<file path="src/rtl/usb_utmi_pkg.sv">
// Shared UTMI types for the FS UTM: line-state encoding, receive FSM states
// and EOP limits.
package usb_utmi_pkg;

   typedef enum logic [1:0] {
      LS_SE0 = 2'b00,
      LS_J   = 2'b01,
      LS_K   = 2'b10,
      LS_SE1 = 2'b11
   } utmi_line_state_t;

   typedef enum logic [2:0] {
      ST_IDLE,
      ST_SYNC,
      ST_DATA,
      ST_EOP,
      ST_ABORT
   } usb_utm_rx_state_t;

   localparam int USB_EOP_SE0_MAX = 3;

endpackage

</file>
<file path="src/rtl/usb_utm_rx.sv">
// FS UTM receive byte assembler: SYNC hunt, LSB-first byte assembly, EOP and error detection.
// Optional missing-stuff-bit detection is enabled by defining USB_UTM_RX_STUFF_ERR_EN.
//
// state    | meaning
// ---------+-------------------------------------------------------------
// ST_IDLE  | bus idle, waiting for the first K of SYNC
// ST_SYNC  | counting decoded 0s, waiting for the terminating 1
// ST_DATA  | assembling bytes, rx_active high
// ST_EOP   | SE0 seen, waiting for J (or timeout / K)
// ST_ABORT | error seen, rx_active held until two idle J strobes
module usb_utm_rx
   import usb_utmi_pkg::*;
#(
   parameter int SYNC_MIN_ZEROS = 4
) (
   input  logic       clk,
   input  logic       rst_n,
   input  logic       bit_strobe,
   input  logic       bit_data,
   input  logic       bit_stuffed,
   input  logic [1:0] line_state,
   output logic       rx_active,
   output logic       rx_valid,
   output logic [7:0] rx_data,
   output logic       rx_error
);

   usb_utm_rx_state_t state_q;
   utmi_line_state_t  ls;
   logic [2:0]        zero_cnt_q;
   logic [2:0]        bit_cnt_q;
   logic [1:0]        se0_cnt_q;
   logic              j_cnt_q;
   logic [6:0]        shreg_q;
   logic              rx_active_q;
   logic              rx_valid_q;
   logic [7:0]        rx_data_q;
   logic              rx_error_q;
`ifdef USB_UTM_RX_STUFF_ERR_EN
   logic [2:0]        ones_cnt_q;
`endif

   assign ls = utmi_line_state_t'(line_state);

   always_ff @(posedge clk or negedge rst_n) begin
      if (!rst_n) begin
         state_q     <= ST_IDLE;
         zero_cnt_q  <= 3'd0;
         bit_cnt_q   <= 3'd0;
         se0_cnt_q   <= 2'd0;
         j_cnt_q     <= 1'b0;
         shreg_q     <= 7'd0;
         rx_active_q <= 1'b0;
         rx_valid_q  <= 1'b0;
         rx_data_q   <= 8'h00;
         rx_error_q  <= 1'b0;
`ifdef USB_UTM_RX_STUFF_ERR_EN
         ones_cnt_q  <= 3'd0;
`endif
      end else begin
         rx_valid_q <= 1'b0;
         rx_error_q <= 1'b0;
         if (bit_strobe) begin
            case (state_q)
               ST_IDLE: begin
                  if (ls == LS_K) begin
                     state_q    <= ST_SYNC;
                     zero_cnt_q <= 3'd0;
                  end
               end
               ST_SYNC: begin
                  if (ls == LS_SE0) begin
                     state_q <= ST_IDLE;
                  end else if (!bit_data) begin
                     if (zero_cnt_q != 3'd7) zero_cnt_q <= zero_cnt_q + 3'd1;
                  end else if (int'(zero_cnt_q) >= SYNC_MIN_ZEROS) begin
                     state_q     <= ST_DATA;
                     rx_active_q <= 1'b1;
                     bit_cnt_q   <= 3'd0;
`ifdef USB_UTM_RX_STUFF_ERR_EN
                     ones_cnt_q  <= 3'd0;
`endif
                  end else begin
                     state_q <= ST_IDLE;
                  end
               end
               ST_DATA: begin
                  if (ls == LS_SE0) begin
                     // a partially filled byte at EOP is discarded and flagged
                     state_q   <= ST_EOP;
                     se0_cnt_q <= 2'd1;
                     if (bit_cnt_q != 3'd0) rx_error_q <= 1'b1;
                  end else if (bit_stuffed) begin
`ifdef USB_UTM_RX_STUFF_ERR_EN
                     ones_cnt_q <= 3'd0;
`endif
                  end
`ifdef USB_UTM_RX_STUFF_ERR_EN
                  else if (bit_data && ones_cnt_q == 3'd6) begin
                     state_q    <= ST_ABORT;
                     j_cnt_q    <= 1'b0;
                     rx_error_q <= 1'b1;
                  end
`endif
                  else begin
                     shreg_q   <= {bit_data, shreg_q[6:1]};
                     bit_cnt_q <= bit_cnt_q + 3'd1;
                     if (bit_cnt_q == 3'd7) begin
                        rx_data_q  <= {bit_data, shreg_q};
                        rx_valid_q <= 1'b1;
                     end
`ifdef USB_UTM_RX_STUFF_ERR_EN
                     ones_cnt_q <= bit_data ? ones_cnt_q + 3'd1 : 3'd0;
`endif
                  end
               end
               ST_EOP: begin
                  if (ls == LS_SE0) begin
                     if (se0_cnt_q >= 2'(USB_EOP_SE0_MAX)) begin
                        state_q    <= ST_ABORT;
                        j_cnt_q    <= 1'b0;
                        rx_error_q <= 1'b1;
                     end else begin
                        se0_cnt_q <= se0_cnt_q + 2'd1;
                     end
                  end else if (ls == LS_J) begin
                     state_q     <= ST_IDLE;
                     rx_active_q <= 1'b0;
                  end else begin
                     state_q    <= ST_ABORT;
                     j_cnt_q    <= 1'b0;
                     rx_error_q <= 1'b1;
                  end
               end
               ST_ABORT: begin
                  if (ls == LS_J) begin
                     if (j_cnt_q) begin
                        state_q     <= ST_IDLE;
                        rx_active_q <= 1'b0;
                        j_cnt_q     <= 1'b0;
                     end else begin
                        j_cnt_q <= 1'b1;
                     end
                  end else begin
                     j_cnt_q <= 1'b0;
                  end
               end
               default: state_q <= ST_IDLE;
            endcase
         end
      end
   end

   assign rx_active = rx_active_q;
   assign rx_valid  = rx_valid_q;
   assign rx_data   = rx_data_q;
   assign rx_error  = rx_error_q;

endmodule

</file>
<file path="config.mk">
export PLATFORM = asap7
export DESIGN_NAME = usb_utm_rx
export DESIGN_NICKNAME = d
export VERILOG_FILES = /design/src/rtl/usb_utmi_pkg.sv /design/src/rtl/usb_utm_rx.sv
export SDC_FILE = /design/constraint.sdc
export NUM_CORES = 1
export LEC_CHECK = 0
export BUFFER_PORTS_ARGS = -buffer_cell BUFx2_ASAP7_75t_R
export CAP_MARGIN = 0
export CORE_MARGIN = 2.5
export CORE_UTILIZATION = 45
export CORNER = BC
export CTS_BUF_LIST = BUFx4_ASAP7_75t_R
export CTS_CLUSTER_DIAMETER = 5
export DETAILED_ROUTE_END_ITERATION = 16
export GPL_TIMING_DRIVEN = 0
export PLACE_DENSITY = 0.64
export SYNTH_ARGS = -nofsm -noshare
export SYNTH_HDL_FRONTEND = slang
export SYNTH_SLANG_ARGS = --single-unit
</file>
<file path="constraint.sdc">
# times in ps, capacitances in fF
create_clock -name clk -period 540 [get_ports clk]
set_clock_uncertainty 15 [all_clocks]
set_input_delay 81 -clock clk [delete_from_list [all_inputs] [get_ports clk]]
set_output_delay 81 -clock clk [all_outputs]
set_load 10 [all_outputs]
</file>
==> metrics.txt, run 1 <==
synth top area cells DFFASRHQNx1 (45%), AOI21x1 (7.3%), AND2x2 (6.9%), INVx1 (4.6%), AO21x1 (3.4%); post-synthesis cell area between 20 and 30 sq um; Ant. Diodes 0; total number of vias approximately 1700; Die X 12.5 um; Resize count post-CTS 0; # clock sinks 30; Critical Path AT 127 ps; non-filler cells in the finished layout 289; max_slew headroom 0.694; vias per cell around 6.0; RSZ-0062 raised after global routing no; WL M4 34 um; final instance area 30.0 sq um; setup TNS 0 ps; # setup viols final 0; max cap viols 0; max layer used M5; M3 wire length 205 um; H-tree levels 2; synth unique cells 31; slowest CP cell DFFASRHQNx1; DPL Wire Length around 340 um; final hold slack about 25 ps; Die ar. 157 sq um; status complete, no violations; ys flop type DFFASRHQNx1; total I/O pin count 18; Pwr per Cell Area 11900 nW/um^2; Fillers 324; Syn Inst Count 184; Max clock buf depth 2; Tightest Pin Transition 98.1 ps; Yosys Warn Count 1; root buffer cell BUFx4; minimum clock period 223 ps; area of the core 54.3 sq um; gr usage total 0.0367; cell accounting for the most synthesized area DFFASRHQNx1; Crit path max-delay family flip-flops; Slew Limit Fails 0; Fin. Hold Viols 0; residual DRC count 0; Starting DRT DRC Count 36; Post-CTS Setup Repair Bufs 0; Post-Place Cells 281; clk slew on worst S/H paths 15 ps; placer congestion estimate 0.513; fin crit share 0.413; vias in the first global route 1566; slowest cell delay on critical path 46 ps; First-pass DRT Iterations 2; fin nets around 240; Final ANT Viol Nets 0; asr flop ratio synth 1.00; Crit Path Category reg2out; Wirelength per Cell between 1.5 and 2 um; wl on M2 approximately 180 um; Crit Path Max Fanout 2; Seq/Total Area, Yosys 0.448; crit-path cells INVx1 -> BUFx2; Area Growth Syn to Fin 17.9%; Clock Latency Late Sink ~41 ps; r2r worst-path depth 5; Rows 27; Worst Hold Path Cells 1; Critical Path Source Type register; DP Area 29.3 sq um; first-pass GRT wire length 746 um; cts hold-fix bufs 0; pin count of the biggest net entering global routing 31; Synth Register Bits 30; post-synth top area share 0.448; Worst Hold Class reg2reg; I/O Buffers 14; die outline height 12.5 um; initial core utilization 0.468; total gr overflow 0; CTS Buf Count 5; WP depth 2; Buf/Inv on CP 2; share of layout cells above drive strength 1 0.281; f_max roughly 4500 MHz; Routed WL 443 um; CP Capture Type output port; CTS tree built; WP data required 444 ps; Syn Area/Cell approximately 0.14 sq um; VDD IR max 2300 uV; Pleak 15.5 nW
-- cell type report --
type / instances / area [sq um] / share of cell area
clock inverters: 3 / 0.175 / 0.00584
clock buffers: 5 / 0.510 / 0.0170
flip-flops and latches: 30 / 11.4 / 0.380
well taps: 54 / 1.57 / 0.0526
plain buffers: 9 / 0.831 / 0.0277
repair buffers: 14 / 1.02 / 0.0341
inverters: 27 / 1.18 / 0.0394
multi-input cells: 117 / 12.0 / 0.400
tie cells: 30 / 1.31 / 0.0438
-- kinds of logic after synthesis --
kind of cell,after synthesis,synth area share
AO/OA/AOI/OAI,46,0.211
other,1,0.00172
flip-flops,30,0.448
buffers and inverters,36,0.0792
AND/OR/NAND/NOR,71,0.260
-- per-layer routing --
layer	up-vias	global-route usage
M7	-	0
M6	0	0
M5	0	0.0130
M4	14	0.0150
M3	60	0.0680
M2	957	0.0832
M1	694	-
-- synth_stat cells (2+ instances only) --
cell,number
DFFASRHQNx1,30
INVx1,27
AND2x2,20
AOI21x1,16
AO21x1,10
NAND2x1,10
NOR2x1,8
AND3x1,6
OA21x2,6
OR3x1,6
AND4x1,5
OAI21x1,5
OR4x1,5
BUFx3,4
OR5x1,4
BUFx2,3
AND5x1,2
OA211x2,2
OAI22x1,2
OR2x2,2
-- cells in the final DEF, fill, tap and decap left out --
master,synthesis,final
BUFx4f,1,1
AND3x1,6,6
NOR2x2,1,1
TIEHIx1,1,30
BUFx6f,1,1
INVx2,0,3
OR3x2,1,1
BUFx2,3,17
AND2x2,20,20
INVx1,27,27
OR4x1,5,5
NOR2x1,8,8
AO32x1,1,1
AO21x1,10,10
AO221x1,1,1
AOI211x1,1,1
AND3x2,1,1
NAND2x1,10,10
AO211x2,1,1
OR5x1,4,4
BUFx3,4,4
OR3x1,6,6
OA211x2,2,2
DFFASRHQNx1,30,30
AND5x1,2,2
BUFx4,0,5
OAI22x1,2,2
AND4x1,5,5
OAI21x1,5,5
OR2x2,2,2
AOI21x1,16,16
OA21x2,6,6
OA221x2,1,1
-- path summary, 6_finish.rpt --
check	from	endpoint	slack, ps
min in group asynchronous	rst_n	rx_data[5]$_DFFE_PN0P_	39
hold / removal	shreg_q[0]$_DFFE_PN0P_	rx_data[0]$_DFFE_PN0P_	25
max in group asynchronous	rst_n	bit_cnt_q[1]$_DFFE_PN0P_	449
setup reg to reg	state_q[2]$_DFFE_PN0P_	rx_data[6]$_DFFE_PN0P_	335
setup / recovery	rx_active$_DFFE_PN0P_	rx_active	317
hold reg to reg	shreg_q[0]$_DFFE_PN0P_	rx_data[0]$_DFFE_PN0P_	25
-- through the flow --
stage                     power [mW]  setup slack [ps]   util
after CTS                      0.357               316  0.552
after floorplan                0.283               313      -
after global placement         0.304               307  0.539
after detailed placement       0.304               307  0.539
final                          0.356               317  0.552
after global routing           0.369               313  0.552
-- power breakdown --
group,internal (mW),total [mW],switching (mW)
Combinational,0.0710,0.165,0.0936
Sequential,0.111,0.137,0.0269
Clock,0.0239,0.0539,0.0300
-- sequential cells by signal, summed over array words and instances (netlist names) --
| register | cells |
|---|---|
| se0_cnt_q | 2 |
| bit_cnt_q | 3 |
| rx_active | 1 |
| j_cnt_q | 1 |
| rx_data | 8 |
| rx_valid | 1 |
| shreg_q | 7 |
| state_q | 3 |
| rx_error | 1 |
| zero_cnt_q | 3 |
(Power assumes the default switching activity.)
==> run 2: changes to the inputs <==
--- a/config.mk
+++ b/config.mk
@@ -14,7 +14,7 @@
 export CTS_CLUSTER_DIAMETER = 5
 export DETAILED_ROUTE_END_ITERATION = 16
 export GPL_TIMING_DRIVEN = 0
-export PLACE_DENSITY = 0.64
+export PLACE_DENSITY = 0.66
 export SYNTH_ARGS = -nofsm -noshare
 export SYNTH_HDL_FRONTEND = slang
 export SYNTH_SLANG_ARGS = --single-unit
==> constraint.sdc (replaced) <==
# times in ps, capacitances in fF
create_clock -name clk -period 190 [get_ports clk]
set_clock_uncertainty 15 [all_clocks]
set_input_delay 28.5 -clock clk [delete_from_list [all_inputs] [get_ports clk]]
set_output_delay 28.5 -clock clk [all_outputs]
set_load 10 [all_outputs]
==> run 2 against run 1 <==
Against the previous run:
- the flow now finishes with violations (negative hold slack, negative setup slack)
- cell area increased by 6.5%
- sequential share of layout area is 2.3 points lower
- utilization is 3.6 points higher
- die area unchanged
- non-clock buffer count up 16
- routed wire length increased by 5.9%
- critical path depth grew 4
- largest power group unchanged
- highest routed layer unchanged
==> metrics.txt, run 2 (synthesis gave the netlist of run 1 again) <==
Crit Path Category reg2reg; RSZ-0062 raised after global routing yes; total number of vias ~1900; vias per cell 6.11; area of the multi-input gates 12.2 sq um; f_max ~5100 MHz; DP Worst Slack -12.3 ps; total I/O pin count 18; failing checks negative hold slack, negative setup slack; residual DRC count 0; wl on M2 169 um; CTS tree built; Tightest Pin Transition 99.0 ps; Crit Path Max Fanout 5; vias in the first global route between 1500 and 2000; WL M4 40 um; max cap viols 0; Fillers 323; status finished, violations left; Critical Path AT around 210 ps; First-pass DRT Iterations 3; Die X about 13 um; # clock sinks 30; Die ar. ~160 sq um; H-tree levels 2; clk slew on worst S/H paths 15 ps; max_slew headroom 0.691; Rows 27; pin count of the biggest net entering global routing 31; area of the core 54.3 sq um; VDD IR max approximately 8200 uV; CP Capture Type register; minimum clock period ~200 ps; DPL Wire Length 336 um; non-filler cells in the finished layout 305; Clock Latency Late Sink 41 ps; fin nets between 200 and 300; Slew Limit Fails 0; Pleak 17.7 nW; placer congestion estimate 0.501; Fin. Hold Viols 8; M3 wire length ~240 um; root buffer cell BUFx4; Starting DRT DRC Count 59; FF+latch area roughly 11 sq um; Pwr Total 1.12 mW; Post-Place Cells between 200 and 300; I/O Buffers 14; first-pass GRT wire length 781 um; Wirelength per Cell 1.54 um; commonest cells after routing, fill and taps aside DFFASRHQNx1 (30), TIEHIx1 (30), INVx1 (25); Ant. Diodes 0; CTS Buf Count 5; initial core utilization 0.468; Routed WL 469 um; max layer used M5; die outline height 12.5 um; Final ANT Viol Nets 0; gr usage total 0.0379; total gr overflow 0; Critical Path Source Type register; post-layout util 0.587; max reg flops 8; WP data required 201 ps; fin crit share 1.03; Pwr per Cell Area 35000 nW/um^2; Worst Hold Class in2async; # setup viols final 17; Setup WS post-layout -5.65 ps; Max clock buf depth 2; Area Growth Syn to Fin 25.6%; share of layout cells above drive strength 1 0.347; final hold slack -1.04 ps
==> run 2: final cells by class <==
cell class	count	share of cell area
Clock buffer	5	0.0160
Timing Repair Buffer	30	0.0781
Clock inverter	3	0.00640
Inverter	27	0.0379
Sequential cell	30	0.356
Tap cell	54	0.0493
Buffer	9	0.0315
Tie cell	30	0.0411
Multi-Input combinational cell	117	0.383
==> run 2: final timing paths <==
check	startpoint	cells after the start	end	slack [ps]
min reg2reg	shreg_q[0]$_DFFE_PN0P_	1	rx_data[0]$_DFFE_PN0P_	24
max reg2reg	state_q[2]$_DFFE_PN0P_	6	bit_cnt_q[0]$_DFFE_PN0P_	-6
min in group clk	bit_data	3	rx_data[7]$_DFFE_PN0P_	3
min	rst_n	2	bit_cnt_q[1]$_DFFE_PN0P_	-1
max	state_q[2]$_DFFE_PN0P_	6	bit_cnt_q[0]$_DFFE_PN0P_	-6
max in group asynchronous	rst_n	2	state_q[2]$_DFFE_PN0P_	140
==> run 2: what timing repair did <==
| item | CTS | global route |
|---|---|---|
| hold buffers | 3 | 0 |
| pin swaps | 11 | 6 |
| resized for setup | 4 | 8 |
| setup buffers | 11 | 2 |
| hold endpoints to repair | 33 | 0 |
| endpoints found under the setup margin | 18 | 20 |
==> run 2: where the power goes <==
| part | switching [mW] | leakage [nW] | internal, mW | total [mW] |
|---|---|---|---|---|
| Combinational | 0.302 | 13.6 | 0.275 | 0.578 |
| Clock | 0.0879 | 0.511 | 0.0700 | 0.158 |
| Sequential | 0.0676 | 3.58 | 0.314 | 0.381 |
==> run 2: stage by stage <==
stage               instance area [sq um]  TNS (ps)  hold slack, ps
floorplan                            26.7         0           -3.40
global placement                     29.3      -139            23.9
detailed placement                   29.3      -159            23.8
CTS                                  31.5     -48.9            1.48
global route                         31.9      -144            1.88
finish                               31.9     -62.2           -1.04
==> run 2: metal layers <==
layer,vias to the layer above,global-route usage
M4,16,0.0140
M5,0,0.0101
M2,1027,0.0817
M3,95,0.0774
M1,726,-
M6,0,0
M7,-,0
==> run 2: critical path, stage by stage, from the launching register on <==
cell,delay (ps)
DFFASRHQNx1,50
BUFx6f,18
NAND2x1,13
OR3x1,26
OA211x2,33
AND2x2,18
AOI21x1,8
==> run 3: changes to the inputs <==
--- a/config.mk
+++ b/config.mk
@@ -7,14 +7,15 @@
 export LEC_CHECK = 0
 export BUFFER_PORTS_ARGS = -buffer_cell BUFx2_ASAP7_75t_R
 export CAP_MARGIN = 0
-export CORE_MARGIN = 2.5
-export CORE_UTILIZATION = 45
+export CELL_PAD_IN_SITES_DETAIL_PLACEMENT = 1
+export CELL_PAD_IN_SITES_GLOBAL_PLACEMENT = 1
+export CORE_UTILIZATION = 44
 export CORNER = BC
 export CTS_BUF_LIST = BUFx4_ASAP7_75t_R
 export CTS_CLUSTER_DIAMETER = 5
 export DETAILED_ROUTE_END_ITERATION = 16
 export GPL_TIMING_DRIVEN = 0
-export PLACE_DENSITY = 0.66
+export PLACE_DENSITY = 0.78
 export SYNTH_ARGS = -nofsm -noshare
 export SYNTH_HDL_FRONTEND = slang
 export SYNTH_SLANG_ARGS = --single-unit
==> run 3 against run 2 <==
Against the previous run:
- highest routed layer unchanged
- final cell count is 2.0% higher
- die area is 41% lower
- power is 2.7% higher
- cell area is 2.2% higher
- global-route usage is 3.5 points higher
- the flow finishes with violations (negative setup slack)
- worst setup slack worse by 0.79 ps
- via count is 0.32% higher
- count of clock-buffer cells in the layout stayed put
- register-to-register slack hardly changed
- worst hold slack better by 5.7 ps
- utilization is 0.43 points higher
==> metrics.txt, run 3 (synthesis gave the netlist of run 1 again) <==
total gr overflow 0; Seq pwr share 0.333; VDD IR max roughly 5400 uV; Rows 27; WL M4 33 um; I/O Buffers 14; max layer used M5; Crit Path Category reg2reg; H-tree levels 2; hold wc startpoint bit_data; CTS Buf Count 5; Critical Path Source Type register; die outline height 9.60 um; status finished, violations left; max_slew headroom 0.691; max cap viols 0; clk slew on worst S/H paths 15 ps; Pleak 18.3 nW; Setup WS post-layout -6.44 ps; setup TNS -69.2 ps; CP startpoint state_q[1]$_DFFE_PN0P_; failing checks negative setup slack; Final ANT Viol Nets 0; Starting DRT DRC Count 26; Pint 0.677 mW; non-filler cells in the finished layout 311; Routed WL 494 um; root buffer cell BUFx4; total number of vias 1870; Pwr Total approximately 1.1 mW; # clock sinks 30; f_max about 5000 MHz; RSZ-0062 raised after global routing yes; Fin. Hold Viols 0; Crit Path Max Fanout 7; Fillers around 430; Pwr per Cell Area 35200 nW/um^2; first-pass GRT wire length 841 um; DPL Wire Length ~350 um; Clock Latency Late Sink 40 ps; Area Growth Syn to Fin 28.3%; placer congestion estimate roughly 0.5; Die X around 9.6 um; post-layout util 0.592; sw frac 0.409; commonest cells after routing, fill and taps aside DFFASRHQNx1 (30), TIEHIx1 (30), INVx1 (26); area of the core 55.1 sq um; M3 wire length about 270 um; max reg flops 8; Wirelength per Cell about 1.6 um; WP data required 201 ps; Tightest Pin Transition roughly 100 ps; wl on M2 around 180 um; share of layout cells above drive strength 1 0.370; DP Worst Slack -12.4 ps; Slew Limit Fails 0; clock share of power 0.136; vias in the first global route 1898; Critical Path AT a little over 200 ps; fin nets 263; Die ar. just over 90 sq um; vias per cell 6.01; Ant. Diodes 0; Worst Hold Class in2reg; First-pass DRT Iterations 2; sw power 0.469 mW; Gate power share 0.531; pin count of the biggest net entering global routing 30; fin crit share 1.03; CTS tree built; residual DRC count 0; Post-Place Cells 281; gr usage total 0.0727; # setup viols final 22; worst r2r src state_q[1]$_DFFE_PN0P_; minimum clock period around 200 ps; Max clock buf depth 2; CP Capture Type register; initial core utilization 0.461; total I/O pin count 18
run 3: metrics by stage:
stage	instance area [sq um]	hold slack, ps
after floorplan	26.7	-3.40
after global placement	29.3	24.0
after detailed placement	29.3	24.2
after CTS	31.9	4.64
after global routing	32.6	4.11
final	32.6	4.62
run 3: worst max-delay path, stage by stage (launching register included):
cell and delay (ps):
DFFASRHQNx1 44, BUFx6f 18, OR3x2 28, OR5x2 47, AND2x2 20, AOI21x1 8
run 3: what timing repair did:
| action | CTS | global route |
|---|---|---|
| resized for setup | 7 | 5 |
| hold buffers | 5 | 0 |
| setup buffers | 12 | 5 |
| endpoints found under the hold margin | 33 | 0 |
| pin swaps | 5 | 9 |
| endpoints found under the setup margin | 18 | 23 |
run 3: final cells by class:
| cell class | instances | area (sq um) | share of cell area |
|---|---|---|---|
| sequential | 30 | 11.4 | 0.349 |
| timing repair buffer | 36 | 2.99 | 0.0916 |
| tap | 54 | 1.57 | 0.0483 |
| clock buffer | 5 | 0.510 | 0.0156 |
| buffer | 9 | 1.01 | 0.0308 |
| tie | 30 | 1.31 | 0.0402 |
| clock inverter | 3 | 0.190 | 0.00581 |
| multi-input combinational | 117 | 12.5 | 0.382 |
| inverter | 27 | 1.20 | 0.0367 |
run 3: path summary, 6_finish.rpt:
check / endpoint / slack [ps] / cells after the start
max in group asynchronous: rx_data[3]$_DFFE_PN0P_ / 102 / 4
worst min register to register: rx_data[0]$_DFFE_PN0P_ / 24 / 1
min in group asynchronous: shreg_q[4]$_DFFE_PN0P_ / 11 / 3
worst max register to register: rx_data[0]$_DFFE_PN0P_ / -6 / 5
worst max-delay path: rx_data[0]$_DFFE_PN0P_ / -6 / 5
worst min-delay path: shreg_q[6]$_DFFE_PN0P_ / 5 / 3
run 3: per-layer routing:
metal	vias to the layer above	track usage
M7	-	0
M4	13	0.0187
M2	1038	0.145
M3	81	0.165
M6	0	0
M5	0	0.0219
M1	738	-
run 3: power groups by stage:
| stage | Combinational [mW] | Sequential (mW) | Clock (mW) |
|---|---|---|---|
| 2_1_floorplan | 0.417 | 0.388 | 0 |
| 3_3_place_gp | 0.466 | 0.396 | 0 |
| 3_5_place_dp | 0.471 | 0.398 | 0 |
| 4_1_cts | 0.572 | 0.382 | 0.158 |
| 5_1_grt | 0.635 | 0.387 | 0.164 |
| 6_report | 0.609 | 0.381 | 0.156 |
